[src/rtl/sa_a_feeder_pkg.sv]
// Shared constants and FSM encoding for the A-operand feeder.
// Imported by the feeder top and its skew-lane sub-module.
package sa_a_feeder_pkg;

  localparam int SARRAY_H  = 4;
  localparam int A_BUF_NUM = 2;
  localparam int DATA_W    = 32;

  typedef enum logic [1:0] {
    ST_IDLE,
    ST_READ,
    ST_WAIT_RET,
    ST_FLUSH
  } state_e;

endpackage

[src/rtl/sa_skew_lane.sv]
// One west-edge lane: a DEPTH-stage valid+data shift chain.
// A value pushed at cycle t appears on the output at cycle t+DEPTH.
module sa_skew_lane
  import sa_a_feeder_pkg::*;
#(
  parameter int DEPTH     = 1,
  parameter int LANE_W    = DATA_W
) (
  input  logic              clk,
  input  logic              rst,
  input  logic              in_valid_i,
  input  logic [LANE_W-1:0] in_data_i,
  output logic              out_valid_o,
  output logic [LANE_W-1:0] out_data_o
);

  logic [DEPTH-1:0]             valid_q, valid_d;
  logic [DEPTH-1:0][LANE_W-1:0] data_q, data_d;

  always_comb begin
    valid_d[0] = in_valid_i;
    data_d[0]  = in_data_i;
    for (int i = 1; i < DEPTH; i++) begin
      valid_d[i] = valid_q[i-1];
      data_d[i]  = data_q[i-1];
    end
  end

  // NOTE: these are plain flops, not a RAM, so they are all reset; that keeps
  // the array edge at valid=0/data=0 right after a mid-tile reset.
  always_ff @(posedge clk) begin
    if (rst) begin
      valid_q <= '0;
      data_q  <= '0;
    end else begin
      valid_q <= valid_d;
      data_q  <= data_d;
    end
  end

  assign out_valid_o = valid_q[DEPTH-1];
  assign out_data_o  = data_q[DEPTH-1];

endmodule

[src/rtl/sa_a_feeder.sv]
// Drains one A tile per command from the double-buffered A buffer and feeds it
// to the systolic array west edge, lane j delayed by j cycles.
module sa_a_feeder
  import sa_a_feeder_pkg::*;
#(
  parameter int SARRAY_H  = sa_a_feeder_pkg::SARRAY_H,
  parameter int A_BUF_NUM = sa_a_feeder_pkg::A_BUF_NUM
) (
  input  logic                         clk,
  input  logic                         rst,
  input  logic                         fill_done_valid_i,
  input  logic                         fill_done_id_i,
  input  logic                         cmd_valid_i,
  output logic                         cmd_ready_o,
  output logic                         rd_a_buf_valid_o,
  output logic                         rd_a_buf_id_o,
  input  logic                         rd_a_buf_ret_valid_i,
  input  logic [SARRAY_H*DATA_W-1:0]   rd_a_buf_ret_data_i,
  output logic [SARRAY_H-1:0]          sa_a_valid_o,
  output logic [SARRAY_H*DATA_W-1:0]   sa_a_data_o,
  output logic                         buf_free_valid_o,
  output logic                         buf_free_id_o,
  output logic                         tile_done_o
);

  localparam int CNT_W = $clog2(SARRAY_H) + 1;
  localparam logic [CNT_W-1:0] CNT_LAST = CNT_W'(SARRAY_H - 1);
  localparam logic [CNT_W-1:0] CNT_FULL = CNT_W'(SARRAY_H);

  state_e                 state_q, state_d;
  logic [A_BUF_NUM-1:0]   full_q, full_d;
  logic                   rd_ptr_q, rd_ptr_d;
  logic [CNT_W-1:0]       issue_cnt_q, issue_cnt_d;
  logic [CNT_W-1:0]       ret_cnt_q, ret_cnt_d;
  logic [CNT_W-1:0]       flush_cnt_q, flush_cnt_d;
  logic                   rd_valid_q, rd_valid_d;
  logic                   rd_id_q, rd_id_d;
  logic                   free_valid_q, free_valid_d;
  logic                   free_id_q, free_id_d;
  logic                   tile_done_q, tile_done_d;
  logic                   capture;

  // NOTE: every signal written here gets a default first so no path leaves it
  // unassigned, which is what would otherwise infer a latch.
  always_comb begin
    state_d     = state_q;
    full_d      = full_q;
    rd_ptr_d    = rd_ptr_q;
    issue_cnt_d = issue_cnt_q;
    ret_cnt_d   = ret_cnt_q;
    flush_cnt_d = flush_cnt_q;
    cmd_ready_o = 1'b0;

    capture = rd_a_buf_ret_valid_i
              && (state_q == ST_READ || state_q == ST_WAIT_RET)
              && (ret_cnt_q < CNT_FULL);
    if (capture) ret_cnt_d = ret_cnt_q + 1'b1;

    unique case (state_q)
      ST_IDLE: begin
        cmd_ready_o = full_q[rd_ptr_q];
        if (cmd_valid_i && cmd_ready_o) begin
          state_d     = ST_READ;
          issue_cnt_d = '0;
          ret_cnt_d   = '0;
        end
      end
      ST_READ: begin
        if (issue_cnt_q < CNT_FULL) issue_cnt_d = issue_cnt_q + 1'b1;
        if (issue_cnt_q == CNT_LAST) begin
          full_d[rd_ptr_q] = 1'b0;
          rd_ptr_d         = ~rd_ptr_q;
          flush_cnt_d      = '0;
          state_d          = (ret_cnt_d == CNT_FULL) ? ST_FLUSH : ST_WAIT_RET;
        end
      end
      ST_WAIT_RET: begin
        if (ret_cnt_d == CNT_FULL) begin
          flush_cnt_d = '0;
          state_d     = ST_FLUSH;
        end
      end
      ST_FLUSH: begin
        if (flush_cnt_q < CNT_FULL) flush_cnt_d = flush_cnt_q + 1'b1;
        if (flush_cnt_q == CNT_LAST) state_d = ST_IDLE;
      end
      default: state_d = ST_IDLE;
    endcase

    // Applied after the READ-end clear so a same-cycle fill of that id wins.
    if (fill_done_valid_i) full_d[fill_done_id_i] = 1'b1;

    // Registered outputs are computed from the next state so they line up
    // with the cycle the state is actually in.
    rd_valid_d   = (state_d == ST_READ);
    rd_id_d      = rd_valid_d ? rd_ptr_q : 1'b0;
    free_valid_d = (state_d == ST_READ) && (issue_cnt_d == CNT_LAST);
    free_id_d    = free_valid_d ? rd_ptr_q : 1'b0;
    tile_done_d  = (state_d == ST_FLUSH) && (flush_cnt_d == CNT_LAST);
  end

  // NOTE: sequential state uses non-blocking assignments only, so every flop
  // samples the pre-edge value of its _d input regardless of statement order.
  always_ff @(posedge clk) begin
    if (rst) begin
      state_q      <= ST_IDLE;
      full_q       <= '0;
      rd_ptr_q     <= 1'b0;
      issue_cnt_q  <= '0;
      ret_cnt_q    <= '0;
      flush_cnt_q  <= '0;
      rd_valid_q   <= 1'b0;
      rd_id_q      <= 1'b0;
      free_valid_q <= 1'b0;
      free_id_q    <= 1'b0;
      tile_done_q  <= 1'b0;
    end else begin
      state_q      <= state_d;
      full_q       <= full_d;
      rd_ptr_q     <= rd_ptr_d;
      issue_cnt_q  <= issue_cnt_d;
      ret_cnt_q    <= ret_cnt_d;
      flush_cnt_q  <= flush_cnt_d;
      rd_valid_q   <= rd_valid_d;
      rd_id_q      <= rd_id_d;
      free_valid_q <= free_valid_d;
      free_id_q    <= free_id_d;
      tile_done_q  <= tile_done_d;
    end
  end

  assign rd_a_buf_valid_o = rd_valid_q;
  assign rd_a_buf_id_o    = rd_id_q;
  assign buf_free_valid_o = free_valid_q;
  assign buf_free_id_o    = free_id_q;
  assign tile_done_o      = tile_done_q;

  for (genvar j = 0; j < SARRAY_H; j++) begin : g_lane
    logic [DATA_W-1:0] lane_in;
    assign lane_in = capture ? rd_a_buf_ret_data_i[j*DATA_W +: DATA_W] : '0;

    sa_skew_lane #(
      .DEPTH  (j + 1),
      .LANE_W (DATA_W)
    ) u_lane (
      .clk         (clk),
      .rst         (rst),
      .in_valid_i  (capture),
      .in_data_i   (lane_in),
      .out_valid_o (sa_a_valid_o[j]),
      .out_data_o  (sa_a_data_o[j*DATA_W +: DATA_W])
    );
  end

endmodule

[config.mk]
export PLATFORM = asap7
export DESIGN_NAME = sa_a_feeder
export DESIGN_NICKNAME = d
export VERILOG_FILES = /design/src/rtl/sa_a_feeder_pkg.sv /design/src/rtl/sa_skew_lane.sv /design/src/rtl/sa_a_feeder.sv
export SDC_FILE = /design/constraint.sdc
export NUM_CORES = 1
export LEC_CHECK = 0
export BUFFER_PORTS_ARGS = -buffer_cell BUFx2_ASAP7_75t_R
export CAP_MARGIN = 10
export CORE_ASPECT_RATIO = 0.5
export CORE_UTILIZATION = 39
export CORNER = TC
export CTS_BUF_LIST = BUFx4_ASAP7_75t_R
export DETAILED_ROUTE_END_ITERATION = 10
export MAX_ROUTING_LAYER = M5
export PLACE_DENSITY = 0.74
export SYNTH_ARGS = -nofsm -noshare
export SYNTH_HDL_FRONTEND = slang
export SYNTH_SLANG_ARGS = --single-unit
[constraint.sdc]
# times in ps, capacitances in fF
create_clock -name clk -period 310 [get_ports clk]
set_input_delay 0 -clock clk [delete_from_list [all_inputs] [get_ports clk]]
set_output_delay 0 -clock clk [all_outputs]
set_load 0.5 [all_outputs]
[asap7_excerpts/config.mk]
# From asap7/config.mk (excerpt)
# The design's config.mk overrides what is set with ?=.
export DONT_USE_CELLS          = *x1p*_ASAP7* *xp*_ASAP7*
export DONT_USE_CELLS          += SDF* ICG*
export MIN_ROUTING_LAYER       ?= M2
export MIN_CLK_ROUTING_LAYER   ?= M4
export MAX_ROUTING_LAYER       ?= M7
[asap7_excerpts/tech.lef]
# From asap7/lef/asap7_tech_1x_201209.lef (excerpt)
LAYER M1
  TYPE ROUTING ;
  DIRECTION VERTICAL ;
  PITCH 0.036 ;
  WIDTH 0.018 ;
END M1
LAYER M2
  TYPE ROUTING ;
  DIRECTION HORIZONTAL ;
  WIDTH 0.018 ;
  PITCH 0.045 0.036 ;
END M2
LAYER M3
  TYPE ROUTING ;
  DIRECTION VERTICAL ;
  PITCH 0.036 ;
  WIDTH 0.018 ;
END M3
LAYER M4
  TYPE ROUTING ;
  DIRECTION HORIZONTAL ;
  PITCH 0.048 ;
  WIDTH 0.024 ;
END M4
LAYER M5
  TYPE ROUTING ;
  DIRECTION VERTICAL ;
  PITCH 0.048 ;
  WIDTH 0.024 ;
END M5
LAYER M6
  TYPE ROUTING ;
  DIRECTION HORIZONTAL ;
  PITCH 0.064 ;
  WIDTH 0.032 ;
END M6
LAYER M7
  TYPE ROUTING ;
  DIRECTION VERTICAL ;
  PITCH 0.064 ;
  WIDTH 0.032 ;
  TYPE ROUTING ;
  DIRECTION VERTICAL ;
END M7
# From asap7/lef/asap7sc7p5t_28_R_1x_220121a.lef (excerpt)
SITE asap7sc7p5t
  CLASS CORE ;
  SIZE 0.054 BY 0.270 ;
END asap7sc7p5t
[asap7_excerpts/setRC.tcl]
# From asap7/setRC.tcl (excerpt)
# Resistance in kohm and capacitance in fF, per um of wire. Final timing uses extracted values instead.
set_layer_rc -layer M2 -resistance 4.62311E-02 -capacitance 1.84542E-01
set_layer_rc -layer M3 -resistance 3.63251E-02 -capacitance 1.53955E-01
set_layer_rc -layer M4 -resistance 2.03083E-02 -capacitance 1.89434E-01
set_layer_rc -layer M5 -resistance 1.93005E-02 -capacitance 1.71593E-01
set_layer_rc -layer M6 -resistance 1.18619E-02 -capacitance 1.76146E-01
set_layer_rc -layer M7 -resistance 1.25311E-02 -capacitance 1.47030E-01
set_wire_rc -signal -resistance 3.23151E-02 -capacitance 1.73323E-01
set_wire_rc -clock -resistance 5.13971E-02 -capacitance 1.44549E-01
[asap7_excerpts/cells.lib]
/* An excerpt, not the whole library; the values are those that the flow read. Cells: for some kinds
   of gate, the type with the most total area after synthesis of the first run. It also covers part
   of the worst setup path after synthesis of the first run. Some of that path's arcs have their
   delay table, with only the index points near the path's slews and loads. Of an arc's conditions,
   only those that set its delay on the path are kept. The other tables are samples, cut to their
   first index points. All files have the units and conditions of the first. Everything else is left
   out. */
/* asap7/lib/NLDM/asap7sc7p5t_OA_RVT_TT_nldm_211120.lib.gz */
library (asap7sc7p5t_OA_RVT_TT_nldm_211120) {
  delay_model : table_lookup;
  capacitive_load_unit (1,ff);
  leakage_power_unit : "1pW";
  time_unit : "1ps";
  voltage_unit : "1V";
  nom_temperature : 25;
  nom_voltage : 0.7;
  operating_conditions (PVT_0P7V_25C) {
    process : 1;
    temperature : 25;
    voltage : 0.7;
  }
  lu_table_template (delay_template_7x7_x1) {
    variable_1 : input_net_transition;
    variable_2 : total_output_net_capacitance;
  }
  cell (OA211x2_ASAP7_75t_R) {
    area : 0.11664;
    pin (Y) {
      direction : output;
      function : "(A1 * B * C) + (A2 * B * C)";
      max_capacitance : 92.16;
      timing () {
        related_pin : "C";
        timing_sense : positive_unate;
        timing_type : combinational;
        when : "(A1 * A2 * B)";
        cell_fall (delay_template_7x7_x1) {
          index_1 ("10, 20");
          index_2 ("1.44, 2.88, 5.76");
          values ( \
            "38.6479, 42.7264, 49.1665", \
            "42.104, 46.1781, 52.5883" \
          );
        }
      }
    }
    pin (A1) {
      direction : input;
      capacitance : 0.488092;
    }
    pin (A2) {
      direction : input;
      capacitance : 0.516908;
    }
    pin (B) {
      direction : input;
      capacitance : 0.393812;
    }
    pin (C) {
      direction : input;
      capacitance : 0.404454;
    }
  }
}
/* asap7/lib/NLDM/asap7sc7p5t_SEQ_RVT_TT_nldm_220123.lib */
library (asap7sc7p5t_SEQ_RVT_TT_nldm_220123) {
  lu_table_template (delay_template_7x7) {
    variable_1 : input_net_transition;
    variable_2 : total_output_net_capacitance;
  }
  power_lut_template (passive_power_template_7x1) {
    variable_1 : input_transition_time;
  }
  cell (DFFHQNx1_ASAP7_75t_R) {
    area : 0.2916;
    leakage_power () {
      value : 229.737;
    }
    pin (QN) {
      direction : output;
      function : "IQN";
      max_capacitance : 46.08;
      timing () {
        related_pin : "CLK";
        timing_sense : non_unate;
        timing_type : rising_edge;
        cell_rise (delay_template_7x7) {
          index_1 ("5, 10");
          index_2 ("2.88, 5.76");
          values ( \
            "59.6949, 73.0025", \
            "61.4278, 74.7336" \
          );
        }
      }
    }
    pin (CLK) {
      direction : input;
      capacitance : 0.474736;
      internal_power () {
        when : "(!D * !QN)";
        fall_power (passive_power_template_7x1) {
          index_1 ("5, 10");
          values ( \
            "0.573837, 0.570405" \
          );
        }
      }
    }
    pin (D) {
      direction : input;
      capacitance : 0.558822;
    }
    ff (IQN,IQNN) {
      clocked_on : "CLK";
      next_state : "!D";
    }
  }
}
/* asap7/lib/NLDM/asap7sc7p5t_SIMPLE_RVT_TT_nldm_211120.lib.gz */
library (asap7sc7p5t_SIMPLE_RVT_TT_nldm_211120) {
  lu_table_template (delay_template_7x7_x1) {
    variable_1 : input_net_transition;
    variable_2 : total_output_net_capacitance;
  }
  cell (AND2x4_ASAP7_75t_R) {
    area : 0.1458;
    leakage_power () {
      value : 299.573;
    }
    pin (Y) {
      direction : output;
      function : "(A * B)";
      max_capacitance : 184.32;
    }
    pin (A) {
      direction : input;
      capacitance : 1.02282;
    }
    pin (B) {
      direction : input;
      capacitance : 0.986417;
    }
  }
  cell (AND5x2_ASAP7_75t_R) {
    area : 0.2916;
    pin (Y) {
      direction : output;
      function : "(A * B * C * D * E)";
      max_capacitance : 368.64;
      timing () {
        related_pin : "E";
        timing_sense : positive_unate;
        timing_type : combinational;
        cell_rise (delay_template_7x7_x1) {
          index_1 ("20, 40");
          index_2 ("5.76, 11.52");
          values ( \
            "52.7088, 65.8344", \
            "55.7327, 68.8504" \
          );
        }
      }
    }
    pin (A) {
      direction : input;
      capacitance : 0.997415;
    }
    pin (B) {
      direction : input;
      capacitance : 0.948971;
    }
    pin (C) {
      direction : input;
      capacitance : 0.977818;
    }
    pin (D) {
      direction : input;
      capacitance : 0.947618;
    }
    pin (E) {
      direction : input;
      capacitance : 0.934934;
    }
  }
  cell (NAND2x1_ASAP7_75t_R) {
    area : 0.08748;
    pin (Y) {
      direction : output;
      function : "(!A) + (!B)";
      max_capacitance : 46.08;
      timing () {
        related_pin : "A";
        timing_sense : negative_unate;
        timing_type : combinational;
        cell_fall (delay_template_7x7_x1) {
          index_1 ("40, 80");
          index_2 ("0.72, 1.44, 2.88");
          values ( \
            "13.2224, 16.3091, 21.5071", \
            "16.2852, 20.5129, 27.1652" \
          );
        }
      }
    }
    pin (A) {
      direction : input;
      capacitance : 0.990183;
    }
    pin (B) {
      direction : input;
      capacitance : 0.990331;
    }
  }
  cell (NOR2x1_ASAP7_75t_R) {
    area : 0.08748;
    leakage_power () {
      value : 82.0628;
    }
    pin (Y) {
      direction : output;
      function : "(!A * !B)";
      max_capacitance : 46.08;
    }
    pin (A) {
      direction : input;
      capacitance : 1.00136;
    }
    pin (B) {
      direction : input;
      capacitance : 1.01718;
    }
  }
}
Cells and area after synthesis of the first run, for the excerpt's cell types
{"cell": "DFFHQNx1", "n": 343, "area_um2": 100.019}
{"cell": "NOR2x1", "n": 203, "area_um2": 17.758}
{"cell": "AND2x4", "n": 111, "area_um2": 16.184}
{"cell": "NAND2x1", "n": 6, "area_um2": 0.525}
{"cell": "OA211x2", "n": 3, "area_um2": 0.350}
{"cell": "AND5x2", "n": 1, "area_um2": 0.292}
{"cell": "types not in the excerpt (25)", "n": 269, "area_um2": 19.858}
{"cell": "all cells", "n": 936, "area_um2": 154.985}

Cell delays on the worst setup path before layout of the first run
OpenSTA, ideal clock, no wires.
{"block": "synth_launch", "kind": "register -> register", "launch_clock_arrival_ps": 0.0}
{"cell": "DFFHQNx1", "pins": "CLK -> QN", "edges": "rise -> rise", "in_slew_ps": 0.0, "output_load_fF": 4.65, "arc_delay_ps": 66.1, "out_arrival_ps": 66.1}
{"cell": "NAND2x1", "pins": "A -> Y", "edges": "rise -> fall", "in_slew_ps": 51.6, "output_load_fF": 0.78, "arc_delay_ps": 14.4, "out_arrival_ps": 80.5}
{"cell": "OA211x2", "pins": "C -> Y", "edges": "fall -> fall", "in_slew_ps": 13.7, "output_load_fF": 1.74, "arc_delay_ps": 40.8, "out_arrival_ps": 121.3}
{"cell": "OA21x2", "pins": "A2 -> Y", "edges": "fall -> fall", "in_slew_ps": 16.6, "output_load_fF": 2.41, "arc_delay_ps": 29.5, "out_arrival_ps": 150.9}
{"cell": "OAI22x1", "pins": "A2 -> Y", "edges": "fall -> rise", "in_slew_ps": 14.7, "output_load_fF": 1.50, "arc_delay_ps": 16.4, "out_arrival_ps": 167.3}
{"cell": "AND5x2", "pins": "E -> Y", "edges": "rise -> rise", "in_slew_ps": 25.9, "output_load_fF": 0.56, "arc_delay_ps": 41.8, "out_arrival_ps": 209.0}
{"block": "synth_capture", "arrival_ps": 209.0, "required_ps": 289.4, "path_slack_ps": 80.4}

==> out/results.md, run 1 <==
- 0 — Final ANT Viol Nets
- flip-flops — gate family responsible for the most delay along the worst path
- no — setup repair after global routing missed its margin
- 1298 — dpl cells
- 90.74% — final critical-path share of the clock period
- BUFx2, DFFHQNx1, NOR2x1 — commonest cells after routing, fill and taps aside
- built — TritonCTS clock tree
- 100 ps — worst-skew pair later-pin latency
- 0 — final setup vio count
- finished with violations — result of the run
- 20 ps — clock slew seen by the registers of the worst setup and hold paths
- 40.01% — Initial Utilization
- 1.910 mW — Internal Pwr Total
- 0 — cts repair resizes
- 51 — number of standard-cell rows in the floorplan
- 1972 — Total Nets Final
- 0 — number of max-capacitance violations reported
- DFFHQNx1 — library cell contributing the largest single delay on the critical path
- BUFx2 — most common cell after layout, fill and taps aside
- -38.04 ps — worst hold slack
- 53 — TritonCTS buffer count
- state_q[1]$_SDFF_PP0_ — startpoint of the most critical register-to-register path
- 271 — count of input and output buffers
- 0.6050 — Routability Congestion
- 3.666 mV — Max rail drop VDD
- 4 — DRT Pass-1 Iters
- 2 — level count of the clock H-tree
- 281.3 ps — clock period minus worst slack
- 310 ps — endpoint required time on the critical path
- 1.763 um — routed wirelength normalized by instance count
- 4.391 mm — global-route wire length before repair
- 46.67% — Area growth syn-to-layout
- 3 — Max Buffers Root-to-Sink
- 64.53% — proportion of synthesized chip area in sequential cells
- DFFHQNx1, NOR2x1, AND2x4, INVx1, BUFx12f — most area-consuming cells after synthesis
- 155.0 um^2 — Post-Synthesis Cell Area
- 12 — maximum fanout encountered on the critical timing path
- primary output — Worst setup EP type
- 10.77% — Slew Limit Headroom
- 0.5403 mW — net switching power
- 224.8 nW — leakage
- 2 — number of buffer and inverter instances along the worst setup path
- 1998 — count of placed standard cells in the final layout, fillers left out
- 3.555 GHz — Fmax
- 387.4 um^2 — floorplan core area
- 0 — fin. max-slew vios
- input port to flop — min-delay worst type
- 5 — count of cells along the worst hold path
- 279 — CTS Hold Buffers Added
- 4 — total number of cells along the worst setup path
- 1.811 mm — post-detailed-placement half-perimeter wirelength
- 936 — instance count of the mapped netlist
- 30.19 um — horizontal die dimension
- 0% — proportion of synthesized flip-flops having asynchronous set or reset
- 3.522 mm — routed wire length
- 37.6% — clock network power share
- hold timing — failing checks
- 272 — number of ports placed on the die boundary
- 9.475 ps — post-route clock skew
- DFFHQNx1 — top flip-flop cell by instance count after synthesis
- 16.10 um — Vert. Die Dim
- 0 — ant diodes
- 22.05% — fraction of power spent switching nets
- 64.53% — area share of the leading cell type in the synthesized netlist
- 0.1656 um^2 — mean post-synth cell area
- 343 — number of flip-flops and latches in the synthesized netlist
- 285.5 ps — transition time at the pin with the least slew margin
- 31 — unique cell type count in the Yosys netlist
- 281 ps — arrival time reported for the critical path endpoint
- 5 — depth of the worst register-to-register path
- 343 — clock tree sinks
- flop — critical path startpoint category
- 60 ps — largest incremental delay on the critical path
- BUFx4 — clock tree root driver cell
- 8.2% — combinational group share of total power
- 0 ps — summed negative setup slack over all endpoints
- 1070 — Synthesized Nets
- 1 — Synth warnings
- 0 — DRC Markers
- 10780 mW/mm^2 — areal power density over the cells
- 37 ps — reg2reg setup slack
- 54.2% — part of the total power dissipated in sequential elements
- fill_done_id_i — source of the worst hold timing path
- 179 — drt first-iter violations
- 486.0 um^2 — die area
- 0 — total congestion overflow
- 60.86% — proportion of layout cells with a drive suffix above 1
- DFFHQNx1 — cell type contributing the most total cell area after synthesis
- full_q[0]$_SDFF_PP0_ — worst hold endpoint
- 5.441 — Via-to-Cell Ratio
- 9595 — via count of the first global-routing pass
- 10870 — via total after detailed routing
- flop to primary output — critical path class
- 59 — Hold Violations, Final
- 99 — largest net degree at the start of global routing
- 58.68% — fin util
- BUFx3 -> AND2x2 -> OA211x2 -> BUFx2 — crit-path cells
- g_lane[1].u_lane.data_d[45]$_SDFF_PP0_ — worst r2r dst
- 0 — total setup buffers inserted after CTS
- 9.102% — overall fraction of global-route tracks in use
cells by family after synthesis:
group | share of synthesized area (%)
compound gates | 2.117
xor+xnor | 0.3198
buf+inv | 7.921
flops | 64.53
simple gates | 25.11
flip-flops by register name (all words and copies together) (netlist names), 2 cells and up:
signal / count
state_q: 2
full_q: 2
ret_cnt_q: 3
g_lane.u_lane.data_d: 192
issue_cnt_q: 3
flush_cnt_q: 3
g_lane.u_lane.valid_q: 4
g_lane.u_lane.out_data_o: 128
power by group through the flow:
stage               Sequential (mW)  Clock [mW]  Combinational [mW]
floorplan                      1.38           0              0.0528
global placement               1.38           0              0.0860
detailed placement             1.38           0              0.0871
CTS                            1.33       0.921               0.131
global route                   1.33       0.978               0.208
finish                         1.33       0.922               0.201
metal layers:
layer	track usage (%)	part of all wire [%]	wire length [um]
M4	2.802	5.7	201
M7	-	0	0
M3	16.16	58	2045
M6	-	0	0
M2	10.66	28	993
M5	4.382	8.0	282
worst min-delay path, delay by kind of cell:
kind,cells,cell delay [ps]
AOI/OAI and AO/OA,1,21
buffers and inverters,3,48
and+or+nand+nor,1,8
layout make-up:
type / count / area, um^2
tap: 128 / 3.732
clock buffer: 80 / 8.165
multi-input combinational: 397 / 42.69
timing repair buffer: 891 / 65.51
clock inverter: 7 / 0.5395
fill: 1518 / 160.1
sequential: 343 / 100.0
inverter: 152 / 6.663
synthesized netlist by cell type, types with 2 or more instances:
master / instances
AND2x4: 111
NAND2x1: 6
DFFHQNx1: 343
XNOR2x2: 2
AOI21x1: 2
AO21x1: 9
OA21x2: 10
OR4x1: 3
BUFx6f: 4
INVx1: 151
OAI22x1: 2
BUFx2: 27
BUFx12f: 11
AND3x1: 5
NOR2x1: 203
OR3x1: 2
OR2x2: 4
OA211x2: 3
BUFx3: 2
AND2x2: 25
worst max-delay path by stage:
stage,start,endpoint,slack (ps)
6_report,state_q[0]$_SDFF_PP0_,cmd_ready_o,29
5_1_grt,state_q[0]$_SDFF_PP0_,cmd_ready_o,16
4_1_cts,state_q[0]$_SDFF_PP0_,cmd_ready_o,23
3_5_place_dp,state_q[1]$_SDFF_PP0_,g_lane[1].u_lane.data_d[48]$_SDFF_PP0_,69
3_3_place_gp,state_q[0]$_SDFF_PP0_,g_lane[1].u_lane.data_d[50]$_SDFF_PP0_,72
2_1_floorplan,rd_ptr_q$_SDFFE_PP0P_,buf_free_id_o$_SDFF_PP0_,80
per-stage QoR:
step           setup WS [ps]  hold WS (ps)  total power [mW]  instance area (um^2)
5_1_grt                15.52        -46.06             2.511                 227.3
4_1_cts                23.44        -84.77             2.380                 203.0
3_3_place_gp           71.62         23.66             1.464                 173.9
3_5_place_dp           68.60         23.88             1.465                 173.9
2_1_floorplan          80.39         5.547             1.430                 155.0
6_report               28.69        -38.04             2.450                 227.3
No activity file was read; power rests on OpenSTA's default activity.
==> inputs of run 2 (changes only) <==
--- a/config.mk
+++ b/config.mk
@@ -8,12 +8,14 @@
 export BUFFER_PORTS_ARGS = -buffer_cell BUFx2_ASAP7_75t_R
 export CAP_MARGIN = 10
 export CORE_ASPECT_RATIO = 0.5
-export CORE_UTILIZATION = 39
+export CORE_UTILIZATION = 40
 export CORNER = TC
 export CTS_BUF_LIST = BUFx4_ASAP7_75t_R
 export DETAILED_ROUTE_END_ITERATION = 10
 export MAX_ROUTING_LAYER = M5
-export PLACE_DENSITY = 0.74
+export PLACE_DENSITY = 0.75
 export SYNTH_ARGS = -nofsm -noshare
 export SYNTH_HDL_FRONTEND = slang
+export SYNTH_HIERARCHICAL = 1
+export SYNTH_MINIMUM_KEEP_SIZE = 0
 export SYNTH_SLANG_ARGS = --single-unit
==> run 2 against run 1 <==
- critical path depth is 3 higher
- the flow now finishes without violations
- count of clock-buffer cells in the layout shrank 3
- worst hold slack gained 45 ps
- largest power group unchanged
- cell count grew 9.2%
- register-to-register slack worse by 32 ps
- critical endpoint is now g_lane[0].u_lane/out_data_o[28]$_SDFF_PP0_
==> out/results.md, run 2 <==
- complete, no violations — result of the run
- 192 — flip-flop count of the largest register, all copies and words added, unchanged
- 4 — DRT Pass-1 Iters, unchanged
- 168.9 um^2 — Post-Synthesis Cell Area, +9.0%
- 8.275 ps — post-route clock skew, -1.201 ps
- 66.55% — proportion of layout cells with a drive suffix above 1, +5.7 points
- 271 — count of input and output buffers, unchanged
- 4.741 mm — global-route wire length before repair, +8.0%
- 0 — ant diodes, unchanged
- 5 ps — reg2reg setup slack, -32 ps
- 0% — proportion of synthesized flip-flops having asynchronous set or reset, unchanged
- DFFHQNx1 — cell type contributing the most total cell area after synthesis
- 10020 — via count of the first global-routing pass, +4.4%
- 54 — TritonCTS buffer count, +1.9%
- 0 — number of max-capacitance violations reported, unchanged
- 0 — final setup vio count, unchanged
- 9.218% — overall fraction of global-route tracks in use, +0.12 points
- 10290 mW/mm^2 — areal power density over the cells, -4.5%
- 0 ps — summed negative setup slack over all endpoints, unchanged
- built — TritonCTS clock tree
- rd_a_buf_ret_data_i[64] — source of the worst hold timing path
- 7 — depth of the worst register-to-register path, +2
- 2.493 mW — total chip power, +1.7%
- 1652 — Fillers, +8.8%
- 0.5758 — Routability Congestion, -4.8%
- 53 — number of standard-cell rows in the floorplan, +3.9%
- 0 — Final ANT Viol Nets, unchanged
- 415.0 um^2 — floorplan core area, +7.1%
- 0 — Hold Violations, Final, -100%
- 55 — maximum fanout encountered on the critical timing path, +43
- 1.783 um — routed wirelength normalized by instance count, +1.2%
- DFFHQNx1, AND2x2, NOR2x1, NOR2x2, INVx1 — most area-consuming cells after synthesis
- 0.1568 um^2 — mean post-synth cell area, -5.3%
- 1077 — instance count of the mapped netlist, +15%
- 43.42% — Area growth syn-to-layout
- flop to flop — critical path class
- 40.70% — Initial Utilization, +0.70 points
- 305.3 ps — clock period minus worst slack, +23.94 ps
- 60.26% — proportion of synthesized chip area in sequential cells, -4.3 points
- 185 — drt first-iter violations, +3.4%
- 349 — clock tree sinks, +1.7%
- DFFHQNx1 — most frequent cell after synthesis
- 60.26% — area share of the leading cell type in the synthesized netlist, -4.3 points
- BUFx2 — most common cell after layout, fill and taps aside
- 0 — total congestion overflow, unchanged
- 36 — unique cell type count in the Yosys netlist, +16%
- 247.2 nW — leakage, +10%
- flop — critical path startpoint category
- 3.889 mm — routed wire length, +10%
- 31.06 um — horizontal die dimension, +2.9%
- 72 — largest net degree at the start of global routing, -27%
- input port to flop — min-delay worst type
- 272 — number of ports placed on the die boundary, unchanged
- state_q[1]$_SDFF_PP0_ — startpoint of the most critical register-to-register path
- DFFHQNx1 — top flip-flop cell by instance count after synthesis
- 1211 — Synthesized Nets, +13%
- g_lane[0].u_lane/out_data_o[28]$_SDFF_PP0_ — worst r2r dst
- 26.69% — Slew Limit Headroom, +16 points
- 2 — level count of the clock H-tree, unchanged
- 234.6 ps — transition time at the pin with the least slew margin, -50.93 ps
- 19 ps — clock slew seen by the registers of the worst setup and hold paths, about the same
- 3 — Max Buffers Root-to-Sink, unchanged
- g_lane[2].u_lane/data_d[32]$_SDFF_PP0_ — worst hold endpoint
- 0 — total setup buffers inserted after CTS, unchanged
- 349 — number of flip-flops and latches in the synthesized netlist, +1.7%
- 98.47% — final critical-path share of the clock period, +7.7 points
- DFFHQNx1, AND2x2, INVx1, NOR2x1, NOR2x2 — list of most frequent post-synthesis cells
- 396 ps — endpoint required time on the critical path, +86 ps
- 3.276 GHz — Fmax, -7.8%
- 16.53 um — Vert. Die Dim, +2.7%
- BUFx2, DFFHQNx1, AND2x2 — commonest cells after routing, fill and taps aside
- BUFx4 — clock tree root driver cell
- flop — Worst setup EP type
- 0 — fin. max-slew vios, unchanged
- 36 — Synth warnings, +35
- 391 ps — arrival time reported for the critical path endpoint, +110 ps
- 1.924 mm — post-detailed-placement half-perimeter wirelength, +6.2%
- 3.312 mV — Max rail drop VDD, -9.7%
- no — setup repair after global routing missed its margin
- 2148 — Total Nets Final, +8.9%
- 7 — count of cells along the worst hold path, +2
- 513.4 um^2 — die area, +5.6%
- 0 — DRC Markers, unchanged
- 101 ps — worst-skew pair later-pin latency, about the same
- 5.484 — Via-to-Cell Ratio, +0.79%
- 11960 — via total after detailed routing, +10%
run 2: changes by cell type in the layout (fill, tap and decap cells not counted), sizes merged, moves of 3 or more:
cell    delta
AND2     +132
BUF       +39
DFFHQN     +6
INV       +11
OA21       -5
OR2        -3
run 2: cells by family (layout without fill, tap and decap cells):
group	count (synthesis)	after routing	share of synthesized area (%)
buffers and inverters	209	1180	8.917
AND/OR/NAND/NOR	489	489	28.63
AO/OA/AOI/OAI	27	27	1.891
XOR/XNOR	3	3	0.3021
flip-flops	349	349	60.26
run 2: worst max path at each step:
stage / cells past startpoint / slack [ps] / end / from
3_5_place_dp: 5 / 45 / g_lane[0].u_lane/out_data_o[24]$_SDFF_PP0_ / state_q[0]$_SDFF_PP0_
6_report: 7 / 5 / g_lane[0].u_lane/out_data_o[28]$_SDFF_PP0_ / state_q[1]$_SDFF_PP0_
5_1_grt: 7 / 3 / g_lane[0].u_lane/out_data_o[24]$_SDFF_PP0_ / state_q[1]$_SDFF_PP0_
2_1_floorplan: 7 / 75 / g_lane[0].u_lane/out_data_o[22]$_SDFF_PP0_ / state_q[0]$_SDFF_PP0_
3_3_place_gp: 5 / 50 / g_lane[0].u_lane/out_data_o[8]$_SDFF_PP0_ / state_q[1]$_SDFF_PP0_
4_1_cts: 7 / 13 / g_lane[0].u_lane/out_data_o[24]$_SDFF_PP0_ / state_q[0]$_SDFF_PP0_
run 2: metrics by stage:
step	hold slack [ps]	setup WS (ps)	utilization [%]	cell area, um^2	cells
after CTS	-67.31	12.90	52.32	217.1	1837
after global routing	1.410	2.910	58.37	242.2	2181
after global placement	40.29	49.62	44.81	186.0	1439
after detailed placement	40.49	44.95	44.81	186.0	1439
final	6.860	4.748	58.37	242.2	2181
after floorplan	13.70	74.70	-	168.9	1077
run 2: worst max-delay path: stages, from the launching register on:
cell      delay [ps]
DFFHQNx1          61
XOR2x1            29
AND3x4            54
BUFx12f           35
AND2x2            34
BUFx2             17
AND2x2            18
BUFx2             17
run 2: power by group:
group | total, mW | internal (mW) | switching [mW]
logic | 0.212 | 0.123 | 0.0887
clock network | 0.930 | 0.451 | 0.479
registers | 1.35 | 1.34 | 0.00557
total | 2.49 | 1.92 | 0.573
run 2: final cells by class:
type	instances	area, um^2	area share (%)
clock buffer	77	7.859	3.244
clock inverter	13	0.8311	0.3431
inverter	157	7.100	2.931
multi-input combinational	519	52.07	21.49
sequential	349	101.8	42.01
tap	133	3.878	1.601
timing repair buffer	933	68.73	28.37
run 2: repair_timing:
action                                  4_1_cts  5_1_grt
hold buffers                                308      344
endpoints found under the setup margin        0       25
gates resized for setup                       0        1
endpoints found under the hold margin       243      204
run 2: routing by layer:
metal  track usage, %  wire [um]
M2              11.68       1117
M3              15.82       2215
M4              2.145        232
M5              4.905        324
M6                  -          0
M7                  -          0
==> inputs of run 3 (changes only) <==
--- a/config.mk
+++ b/config.mk
@@ -8,12 +8,12 @@
 export BUFFER_PORTS_ARGS = -buffer_cell BUFx2_ASAP7_75t_R
 export CAP_MARGIN = 10
 export CORE_ASPECT_RATIO = 0.5
-export CORE_UTILIZATION = 40
+export CORE_UTILIZATION = 50
 export CORNER = TC
 export CTS_BUF_LIST = BUFx4_ASAP7_75t_R
 export DETAILED_ROUTE_END_ITERATION = 10
 export MAX_ROUTING_LAYER = M5
-export PLACE_DENSITY = 0.75
+export PLACE_DENSITY = 0.87
 export SYNTH_ARGS = -nofsm -noshare
 export SYNTH_HDL_FRONTEND = slang
 export SYNTH_HIERARCHICAL = 1
==> run 3 against run 2 <==
- sequential share of layout area grew 0.25 points
- first-iteration DRC count grew 14%
- final area shrank 0.60%
- clock power shrank 4.7%
- register-to-register slack gained 9 ps
- largest cell class unchanged
- largest power group unchanged
==> out/results.md, run 3 (same netlist as run 2, synthesis figures left out) <==
- 0 ps — summed negative setup slack over all endpoints, unchanged
- 0.6523 — Routability Congestion, +13%
- 271 — count of input and output buffers, unchanged
- 3 — DRT Pass-1 Iters, -1
- BUFx2, DFFHQNx1, AND2x2 — commonest cells after routing, fill and taps aside
- rd_a_buf_ret_data_i[115] — source of the worst hold timing path
- 2144 — Total Nets Final, -0.19%
- 0 — number of max-capacitance violations reported, unchanged
- 192 — flip-flop count of the largest register, all copies and words added, unchanged
- 10920 — via count of the first global-routing pass, +9.0%
- 105 ps — worst-skew pair later-pin latency, +3 ps
- 33 — maximum fanout encountered on the critical timing path, -40%
- 0 — DRC Markers, unchanged
- flop — Worst setup EP type
- 0 — Hold Violations, Final, unchanged
- 14 ps — reg2reg setup slack, +9 ps
- 211 — drt first-iter violations, +14%
- BUFx4 — clock tree root driver cell
- 2.449 mW — total chip power, -1.7%
- 0 — total setup buffers inserted after CTS, unchanged
- 5.155 mm — global-route wire length before repair, +8.7%
- 246.0 nW — leakage, -0.48%
- 419.8 um^2 — die area, -18%
- 187.1 ps — transition time at the pin with the least slew margin, -47.46 ps
- 15.00 um — Vert. Die Dim, -9.3%
- 92 — largest net degree at the start of global routing, +28%
- no — setup repair after global routing missed its margin
- g_lane[3].u_lane/data_d[37]$_SDFF_PP0_ — worst r2r dst
- 328.9 um^2 — floorplan core area, -21%
- 20 ps — clock slew seen by the registers of the worst setup and hold paths, about the same
- 95.58% — final critical-path share of the clock period, -2.9 points
- 12430 — via total after detailed routing, +3.9%
- 0 — Final ANT Viol Nets, unchanged
- input port to flop — min-delay worst type
- DFFHQNx1 — library cell contributing the largest single delay on the critical path
- 5.765 — Via-to-Cell Ratio, +5.1%
- 51.35% — Initial Utilization, +11 points
- 272 — number of ports placed on the die boundary, unchanged
- 12.26% — overall fraction of global-route tracks in use, +3.0 points
- 0 — total congestion overflow, unchanged
- 41.52% — Slew Limit Headroom, +15 points
- 382 ps — arrival time reported for the critical path endpoint, -10 ps
- complete, no violations — result of the run
- 349 — clock tree sinks, unchanged
- 395 ps — endpoint required time on the critical path, about the same
- 3 — Max Buffers Root-to-Sink, unchanged
- 7 — depth of the worst register-to-register path, unchanged
- 2 — level count of the clock H-tree, unchanged
- 4.232 mm — routed wire length, +8.8%
- 52 — TritonCTS buffer count, -3.7%
- 66.39% — proportion of layout cells with a drive suffix above 1, -0.16 points
- flop — critical path startpoint category
- flop to flop — critical path class
- 0 — final setup vio count, unchanged
- 2.053 mm — post-detailed-placement half-perimeter wirelength, +6.7%
- state_q[1]$_SDFF_PP0_ — startpoint of the most critical register-to-register path
- 3.562 mV — Max rail drop VDD, +7.6%
- 0 — ant diodes, unchanged
- g_lane[3].u_lane/data_d[51]$_SDFF_PP0_ — worst hold endpoint
- BUFx2 — most common cell after layout, fill and taps aside
- 1.963 um — routed wirelength normalized by instance count, +10%
- 10170 mW/mm^2 — areal power density over the cells, -1.1%
- 240.8 um^2 — total non-filler cell area in the finished layout, -0.60%
- 0 — fin. max-slew vios, unchanged
- 27.99 um — horizontal die dimension, -9.9%
- built — TritonCTS clock tree
- 61 ps — largest incremental delay on the critical path, about the same
- 185.5 um^2 — Placed Instance Area, -0.27%
- 3.375 GHz — Fmax, +3.0%
- XOR2x1 -> AND3x4 -> BUFx6f -> AND2x2 -> BUFx2 -> AND2x2 -> BUFx2 — crit-path cells
- 47 — number of standard-cell rows in the floorplan, -11%
- 7 — count of cells along the worst hold path, unchanged
- 8.810 ps — post-route clock skew, +0.5351 ps
- 42.57% — Area growth syn-to-layout
- 296.3 ps — clock period minus worst slack, -8.958 ps
==> run 3: cell types whose count changed in the layout (fill, tap and decap cells not counted), sizes merged <==
cell	delta
BUF	-9
INV	-1
==> run 3: final cells by class <==
| cell class | count | area, um^2 |
|---|---|---|
| clock buffer | 70 | 7.144 |
| sequential | 349 | 101.8 |
| tap | 118 | 3.441 |
| inverter | 157 | 7.100 |
| clock inverter | 12 | 0.8019 |
| fill | 1174 | 88.14 |
| timing repair buffer | 931 | 68.47 |
| multi-input combinational | 519 | 52.07 |
==> run 3: worst max path at each step <==
| stage | end | cells past startpoint | start | slack [ps] |
|---|---|---|---|---|
| 6_report | g_lane[3].u_lane/data_d[37]$_SDFF_PP0_ | 7 | state_q[1]$_SDFF_PP0_ | 14 |
| 5_1_grt | g_lane[1].u_lane/data_d[47]$_SDFF_PP0_ | 7 | state_q[0]$_SDFF_PP0_ | 6 |
| 4_1_cts | cmd_ready_o | 4 | state_q[1]$_SDFF_PP0_ | 19 |
| 3_5_place_dp | g_lane[0].u_lane/out_data_o[23]$_SDFF_PP0_ | 5 | state_q[1]$_SDFF_PP0_ | 56 |
| 3_3_place_gp | g_lane[0].u_lane/out_data_o[27]$_SDFF_PP0_ | 5 | state_q[1]$_SDFF_PP0_ | 62 |
| 2_1_floorplan | g_lane[0].u_lane/out_data_o[22]$_SDFF_PP0_ | 7 | state_q[0]$_SDFF_PP0_ | 75 |
==> run 3: report_power, final <==
part           leakage, nW  internal (mW)  switching [mW]  total (mW)
clock                 9.15          0.412           0.475       0.886
combinational          160          0.123          0.0898       0.213
sequential            76.4           1.34         0.00582        1.35
==> run 3: repair_timing <==
action | CTS | global route
endpoints found under the hold margin | 257 | 226
resized for setup | 0 | 0
hold buffers | 302 | 348
==> run 3: per-layer routing <==
| metal | global-route usage [%] | vias to the layer above | wire (um) |
|---|---|---|---|
| M1 | - | 4975 | - |
| M2 | 15.29 | 6425 | 1188 |
| M3 | 22.85 | 665 | 2400 |
| M4 | 2.336 | 365 | 255 |
| M5 | 5.001 | 0 | 387 |
| M6 | - | 0 | 0 |
| M7 | - | - | 0 |
==> run 3: stage by stage <==
stage / std cells / worst slack, ps / util, % / hold slack [ps]
6_report: 2156 / 13.71 / 73.20 / 2.330
5_1_grt: 2156 / 5.881 / 73.20 / -1.582
4_1_cts: 1808 / 19.15 / 65.49 / -65.89
3_5_place_dp: 1424 / 56.28 / 56.38 / 40.71
3_3_place_gp: 1424 / 61.63 / 56.38 / 40.48
2_1_floorplan: 1077 / 74.70 / - / 13.70
==> run 3: critical path: cells and delay by family, from the launching register on <==
kind | cells | cell delay, ps
DFF | 1 | 61
buffers and inverters | 3 | 75
xor gates and xnor gates | 1 | 30
and+or+nand+nor | 3 | 102
